File: src/rtl/stepper_sequencer.sv
// rtl/stepper_sequencer.sv - command-paced 4-bit Johnson phase sequencer
// Accepts step/direction/period commands in IDLE and walks the Johnson ring one state per step.
module stepper_sequencer #(
  parameter int CNT_W = 8,
  parameter int DIV_W = 8
) (
  input  logic             clk,
  input  logic             reset,
  input  logic             start,
  input  logic             dir,
  input  logic [CNT_W-1:0] steps,
  input  logic [DIV_W-1:0] period,
  input  logic             abort,
  output logic [3:0]       phase,
  output logic             step_strobe,
  output logic             busy,
  output logic             done,
  output logic [CNT_W-1:0] remaining
);

  typedef enum logic [1:0] {
    S_IDLE   = 2'd0,
    S_RUN    = 2'd1,
    S_FINISH = 2'd2
  } state_t;

  state_t state_q, state_d;

  logic [3:0]       phase_q, phase_d;
  logic             strobe_q, strobe_d;
  logic             busy_q, busy_d;
  logic             done_q, done_d;
  logic [CNT_W-1:0] remaining_q, remaining_d;
  logic [DIV_W-1:0] div_q, div_d;
  logic [DIV_W-1:0] period_q, period_d;
  logic             dir_q, dir_d;

  logic       step_due;
  logic [3:0] phase_step;

  assign step_due   = (div_q == '0);
  assign phase_step = dir_q ? {~phase_q[0], phase_q[3:1]} : {phase_q[2:0], ~phase_q[3]};

  always_ff @(posedge clk or posedge reset) begin
    if (reset) begin
      state_q <= S_IDLE;
    end else begin
      state_q <= state_d;
    end
  end

  always_comb begin
    state_d = state_q;
    case (state_q)
      S_IDLE: begin
        if (start) begin
          state_d = (steps != '0) ? S_RUN : S_FINISH;
        end
      end
      S_RUN: begin
        if (abort) begin
          state_d = S_FINISH;
        end else if (step_due && (remaining_q == CNT_W'(1))) begin
          state_d = S_FINISH;
        end
      end
      S_FINISH: state_d = S_IDLE;
      default:  state_d = S_IDLE;
    endcase
  end

  always_comb begin
    phase_d     = phase_q;
    strobe_d    = 1'b0;
    busy_d      = busy_q;
    done_d      = 1'b0;
    remaining_d = remaining_q;
    div_d       = div_q;
    period_d    = period_q;
    dir_d       = dir_q;
    case (state_q)
      S_IDLE: begin
        if (start && (steps != '0)) begin
          dir_d       = dir;
          period_d    = period;
          div_d       = period;
          remaining_d = steps;
          busy_d      = 1'b1;
        end
      end
      S_RUN: begin
        // Abort reports completion immediately; FINISH then skips its own pulse.
        if (abort) begin
          busy_d = 1'b0;
          done_d = 1'b1;
        end else if (!step_due) begin
          div_d = div_q - DIV_W'(1);
        end else begin
          phase_d     = phase_step;
          strobe_d    = 1'b1;
          remaining_d = remaining_q - CNT_W'(1);
          div_d       = period_q;
        end
      end
      S_FINISH: begin
        busy_d = 1'b0;
        done_d = ~done_q;
      end
      default: begin
        busy_d = 1'b0;
      end
    endcase
  end

  always_ff @(posedge clk or posedge reset) begin
    if (reset) begin
      phase_q     <= 4'b0000;
      strobe_q    <= 1'b0;
      busy_q      <= 1'b0;
      done_q      <= 1'b0;
      remaining_q <= '0;
      div_q       <= '0;
      period_q    <= '0;
      dir_q       <= 1'b0;
    end else begin
      phase_q     <= phase_d;
      strobe_q    <= strobe_d;
      busy_q      <= busy_d;
      done_q      <= done_d;
      remaining_q <= remaining_d;
      div_q       <= div_d;
      period_q    <= period_d;
      dir_q       <= dir_d;
    end
  end

  assign phase       = phase_q;
  assign step_strobe = strobe_q;
  assign busy        = busy_q;
  assign done        = done_q;
  assign remaining   = remaining_q;

endmodule

File: config.mk
export PLATFORM = ihp-sg13g2
export DESIGN_NAME = stepper_sequencer
export DESIGN_NICKNAME = d
export VERILOG_FILES = /design/src/rtl/stepper_sequencer.sv
export SDC_FILE = /design/constraint.sdc
export NUM_CORES = 1
export LEC_CHECK = 0
export BUFFER_PORTS_ARGS = -buffer_cell sg13g2_buf_2
export CAP_MARGIN = 15
export CORE_MARGIN = 35
export CORE_UTILIZATION = 35
export CTS_CLUSTER_DIAMETER = 40
export DETAILED_ROUTE_END_ITERATION = 12
export GPL_ROUTABILITY_DRIVEN = 0
export PLACE_DENSITY = 0.63
export REMOVE_ABC_BUFFERS = 1
export SKIP_LAST_GASP = 1
export SLEW_MARGIN = 5
export SYNTH_ARGS = -nofsm -noshare
export SYNTH_HDL_FRONTEND = slang
export SYNTH_SLANG_ARGS = --single-unit
File: constraint.sdc
create_clock -name clk -period 2.7 [get_ports clk]
set_input_delay 0.54 -clock clk [delete_from_list [all_inputs] [get_ports clk]]
set_output_delay 0.54 -clock clk [all_outputs]
set_load 0.01 [all_outputs]
# ---- After elaboration in Yosys (flattened, before gate mapping)
# Index checks and enable logic that the tools add are counted.
dict set report word_totals {
  register_bits 34
}
dict set report classes {
  mux 22
  bitwise 4
  add_sub_neg 2
  n_eq_ne 9
  reduce_logical 12
}
# operator count
set ops {}
lappend ops {{$mux 8} 6}
lappend ops {{$pmux 8 s2} 2}
lappend ops {{$sub 8x1->8 const B} 2}
lappend ops {{$ne 2x2->1 const B} 5}
lappend ops {{$eq 8x1->1 const B} 1}
lappend ops {{$logic_not 8->1} 1}
lappend ops {{$mux 2} 4}
lappend ops {{$reduce_bool 8->1} 1}
lappend ops {{$mux 1} 6}
lappend ops {{$reduce_and 2->1} 3}
lappend ops {{$reduce_and 3->1} 2}
lappend ops {{$mux 4} 1}
lappend ops {{$not 1->1} 4}
lappend ops {{$pmux 1 s2} 2}
lappend ops {{$pmux 2 s2} 1}
lappend ops {{$reduce_and 4->1} 1}
lappend ops {{$ne 3x3->1 const B} 1}
lappend ops {{$eq 2x1->1 const B} 1}
lappend ops {{$eq 2x2->1 const B} 1}
lappend ops {{$logic_and 1x1->1} 2}
lappend ops {{$logic_not 2->1} 1}
lappend ops {{$reduce_bool 2->1} 1}

# ---- Logic depth before layout (Yosys ltp)
dict set report depth {
  depth_word 5
  depth_mapped 8
  depth_no_buf 5
}

# ---- Least setup slack after synthesis
# No wires, ideal clock.
dict set report synth_path {
  path_kind {input port to flip-flop}
  from {in steps[2]}
  to {reg div_q[0]}
  arrival_time_ns 1.402
  n_path_buf 1
  t_required_ns 2.572
  path_stages 6
  setup_time_ns 0.128
  path_slack_ns 1.170
  cell_sequence {nor4_1 > a21oi_2 > a21oi_1 > buf_1 > nand2_1 > o21ai_1}
}
dict set report synth_via {
  elab_chain_len 4
}
# element line_no
set synth_lines {}
lappend synth_lines {{start: declaration} 11} ;# input logic [CNT_W-1:0] steps,
lappend synth_lines {{$reduce_bool 8->1} 83} ;# if (start && (steps != '0)) begin
lappend synth_lines {{$logic_and 1x1->1} 83}
lappend synth_lines {{$ne 2x2->1 (no source line)} --}
lappend synth_lines {{$reduce_and 3->1 (no source line)} --}
lappend synth_lines {{end signal: assignment} 131} ;# div_q <= div_d;
lappend synth_lines {{end: declaration} 34} ;# logic [DIV_W-1:0] div_q, div_d;
# No other way between the ends.
# A chain may end at the register's enable or synchronous reset.

# ---- Final worst setup path
dict set report layout_path {
  from {in steps[6]}
  to {reg div_q[4]}
}
# Same word-level chain as after synthesis.

==> flow_summary.rst <==
.. list-table::
   :header-rows: 1

   * - Metric
     - Value
   * - Switching power summed over all nets
     - 562 uW
   * - Worst-path clk slew
     - 40 ps
   * - CTS tree
     - built
   * - Antenna diode instance count
     - 0
   * - Largest fanout on the critical path
     - 8
   * - Congestion Overflow GR
     - 0
   * - H-tree Lvls
     - 3
   * - Tap cell count
     - 0
   * - Worst Tran Pin Value
     - 321 ps
   * - Classification of the worst setup path
     - input port to register
   * - Total length of routed Metal3 wires
     - 3020 um
   * - DR vias
     - 1,553
   * - Clock power share
     - 13.2%
   * - Standard cell core area
     - 8710 um2
   * - Max-slew violation total from the final report
     - 0
   * - WP data required
     - 2800 ps
   * - Synthesized area divided by synthesized cell count
     - 16.4 um2
   * - Peak Freq
     - 601 MHz
   * - DRC Markers
     - 0
   * - Clock skew
     - 5.62 ps
   * - Global-route total usage across every layer
     - 3.35%
   * - Register share of total power
     - 57.8%
   * - Cell at the root of the clock tree
     - buf_4
   * - # nets final
     - 270
   * - Worst min-delay path class
     - register to register
   * - Maximum ir drop on the vdd rail
     - 3.51 mV
   * - Power density of the placed cells
     - 510 nW/um2
   * - Hold endpoint
     - period_q[1]
   * - Multi-input gate area
     - 1440 um2
   * - Worst setup EP type
     - register
   * - Iteration-0 DRC Markers
     - 62
   * - Filler Cell Count
     - 539
   * - Yosys warnings
     - 1
   * - Wire length of the first global-routing pass
     - 10,300 um
   * - Final ANT Viol Nets
     - 0
   * - Run status
     - complete, no violations
   * - Max capacitance violation total
     - 0
   * - Ratio of routed vias to standard cells
     - 6.14
   * - Hold Path Cell Cnt
     - 2
   * - HPWL after detailed placement
     - 5520 um
   * - I/O pins
     - 36
   * - Slew headroom
     - 87.2%
   * - Clock insertion delay at the later pin of the skew report
     - 220 ps
   * - Data arrival time at the worst-slack endpoint
     - 1760 ps
   * - RSZ-0062 raised after global routing
     - no
   * - R2R depth
     - 5
   * - Sequential-to-total area share from yosys stat
     - 51.5%
   * - Post-cts repair resize count
     - 0
   * - Clock sink count
     - 34
   * - Detailed-route wire length
     - 6920 um
   * - Slack of the critical path
     - 1040 ps
   * - Final worst path period share
     - 61.6%
   * - Floorplan die area
     - 27,600 um2
   * - Routed wire length per instance
     - 27.4 um
   * - Number of buffers added for setup after CTS
     - 0
   * - 1st-pass router iterations
     - 4
   * - Width of the chip
     - 166 um
   * - Row cnt
     - 24
   * - Share of final-layout standard cells stronger than drive strength 1
     - 20.2%
   * - Part of the power in combinational logic
     - 29.0%
   * - Maximum number of pins on one net before global-route repair
     - 9
   * - Initial cell density of the core
     - 37.2%
   * - Die height
     - 166 um
   * - Total power draw
     - 1.91 mW
   * - Standby leakage power
     - 328 nW
   * - Inserted Clock Buffers
     - 9
   * - Total standard cell area after synthesis
     - 3240 um2
   * - Register bit total from synthesis
     - 34
   * - Beginning of the critical path
     - steps[6]
   * - Setup TNS after final layout
     - 0 ps
   * - Endpoint of the worst register-to-register path
     - phase[3]
   * - Area used by sequential logic in the layout
     - 1670 um2
   * - Via count of the first global-routing pass
     - 1,539
   * - Cell internal power dissipation
     - 1.35 mW
   * - Area growth syn-to-layout
     - 15.7%
   * - Number of max-fanout violations in the final report
     - 0
   * - Hold-fix buffers at CTS
     - 0
   * - Maximum count of clock buffers along a single path
     - 2
   * - Metal4 layer wire length in the routed design
     - 154 um
   * - Setup Viol. Count Final
     - 0
   * - WL Metal2
     - 3750 um
   * - Synthesized instance count
     - 197
   * - Final Hold Slack
     - 301 ps
   * - Cell variety after synth
     - 29
   * - Final hold vios
     - 0
   * - Port Buf Inserts
     - 35
   * - Net switching share of the total power
     - 29.4%
   * - Min-delay src
     - period_q[1]
   * - Kind of launch point of the worst setup path
     - input port
   * - Post-Place Worst Slack
     - 834 ps
   * - Min Tclk post-route
     - 1660 ps
   * - Synth Flop Type
     - dfrbpq_1
   * - Antenna violations before repair
     - 0
   * - Critical register-to-register path startpoint
     - state_q[0]
   * - Reg2Reg Setup Slack
     - 1220 ps
how the worst max path moves through the flow:
stage	cells past startpoint	endpoint	slack [ps]
2_1_floorplan	5	div_q[7]	1100
3_3_place_gp	7	div_q[4]	860
3_5_place_dp	7	div_q[4]	830
4_1_cts	7	div_q[4]	1080
5_1_grt	7	div_q[4]	990
6_report	7	div_q[4]	1040
stage by stage:
| step | utilization (%) | cell area [um2] | cells |
|---|---|---|---|
| CTS | 43.0 | 3740 | 253 |
| floorplan | - | 3160 | 189 |
| detailed placement | 41.1 | 3580 | 238 |
| global route | 43.0 | 3740 | 253 |
| finish | 43.0 | 3740 | 253 |
| global placement | 41.1 | 3580 | 238 |
power by group through the flow:
stage | combinational, mW | clock (mW) | sequential (mW)
floorplan | 0.355 | 0 | 1.10
CTS | 0.563 | 0.259 | 1.11
detailed placement | 0.562 | 0 | 1.11
finish | 0.554 | 0.253 | 1.10
global route | 0.620 | 0.277 | 1.12
global placement | 0.556 | 0 | 1.11
final cells by class:
type,count,share of cell area (%)
sequential,34,44.5
multi-input combinational,145,38.5
timing repair buffer,49,11.2
clock buffer,9,3.49
inverter,10,1.45
clock inverter,6,0.872
per-layer routing:
layer   part of all wire [%]  GRT usage [%]  vias to the layer above
Metal5                     0              0                        -
Metal4                   2.2              0                        0
Metal3                    44           5.24                       23
Metal2                    54           8.51                      695
Metal1                     -              -                      835
logic make-up (layout without fill, tap and decap cells):
logic type / after synthesis / after routing / synth area share [%]
flops: 34 / 34 / 51.5
xor+xnor: 1 / 1 / 0.448
buf+inv: 18 / 74 / 3.98
mux: 9 / 9 / 5.16
simple gates: 73 / 73 / 20.4
compound gates: 62 / 62 / 18.5
placed cells by master (no fill, tap or decap), types with 5 or more instances in the layout:
cell,count
a22oi_1,8
and2_1,5
a21oi_1,18
nand2b_1,7
o21ai_1,31
nor3_1,7
nor2_1,17
dfrbpq_1,34
buf_2,35
nand2_1,14
buf_1,14
mux2_1,7
inv_1,16
nand3_1,6
buf_4,9
state kept, by name (all words and copies together), names as in the netlist, 2 cells and up:
register   flops
div_q          8
period_q       8
phase          4
remaining      8
state_q        2
cell usage after synthesis, types with 3 or more instances:
library cell	count	share of area, %
nor3_1	7	2.0
inv_1	10	1.7
dfrbpq_1	34	51
nor2b_1	4	1.1
a22oi_1	8	2.7
nand2_1	14	3.1
nand2b_1	7	2.0
nor2_1	17	3.8
buf_1	5	1.1
o21ai_1	31	8.7
nand3_1	6	1.7
mux2_1	7	3.9
and2_1	5	1.4
nor4_1	3	1.0
a21oi_1	18	5.0
or4_1	3	1.3
critical path, stage by stage:
cell,delay (ps)
buf_2,70
nor4_1,280
a21oi_2,200
a21oi_1,310
buf_1,230
a21oi_1,60
a22oi_1,80
No activity file was read; power rests on OpenSTA's default activity.
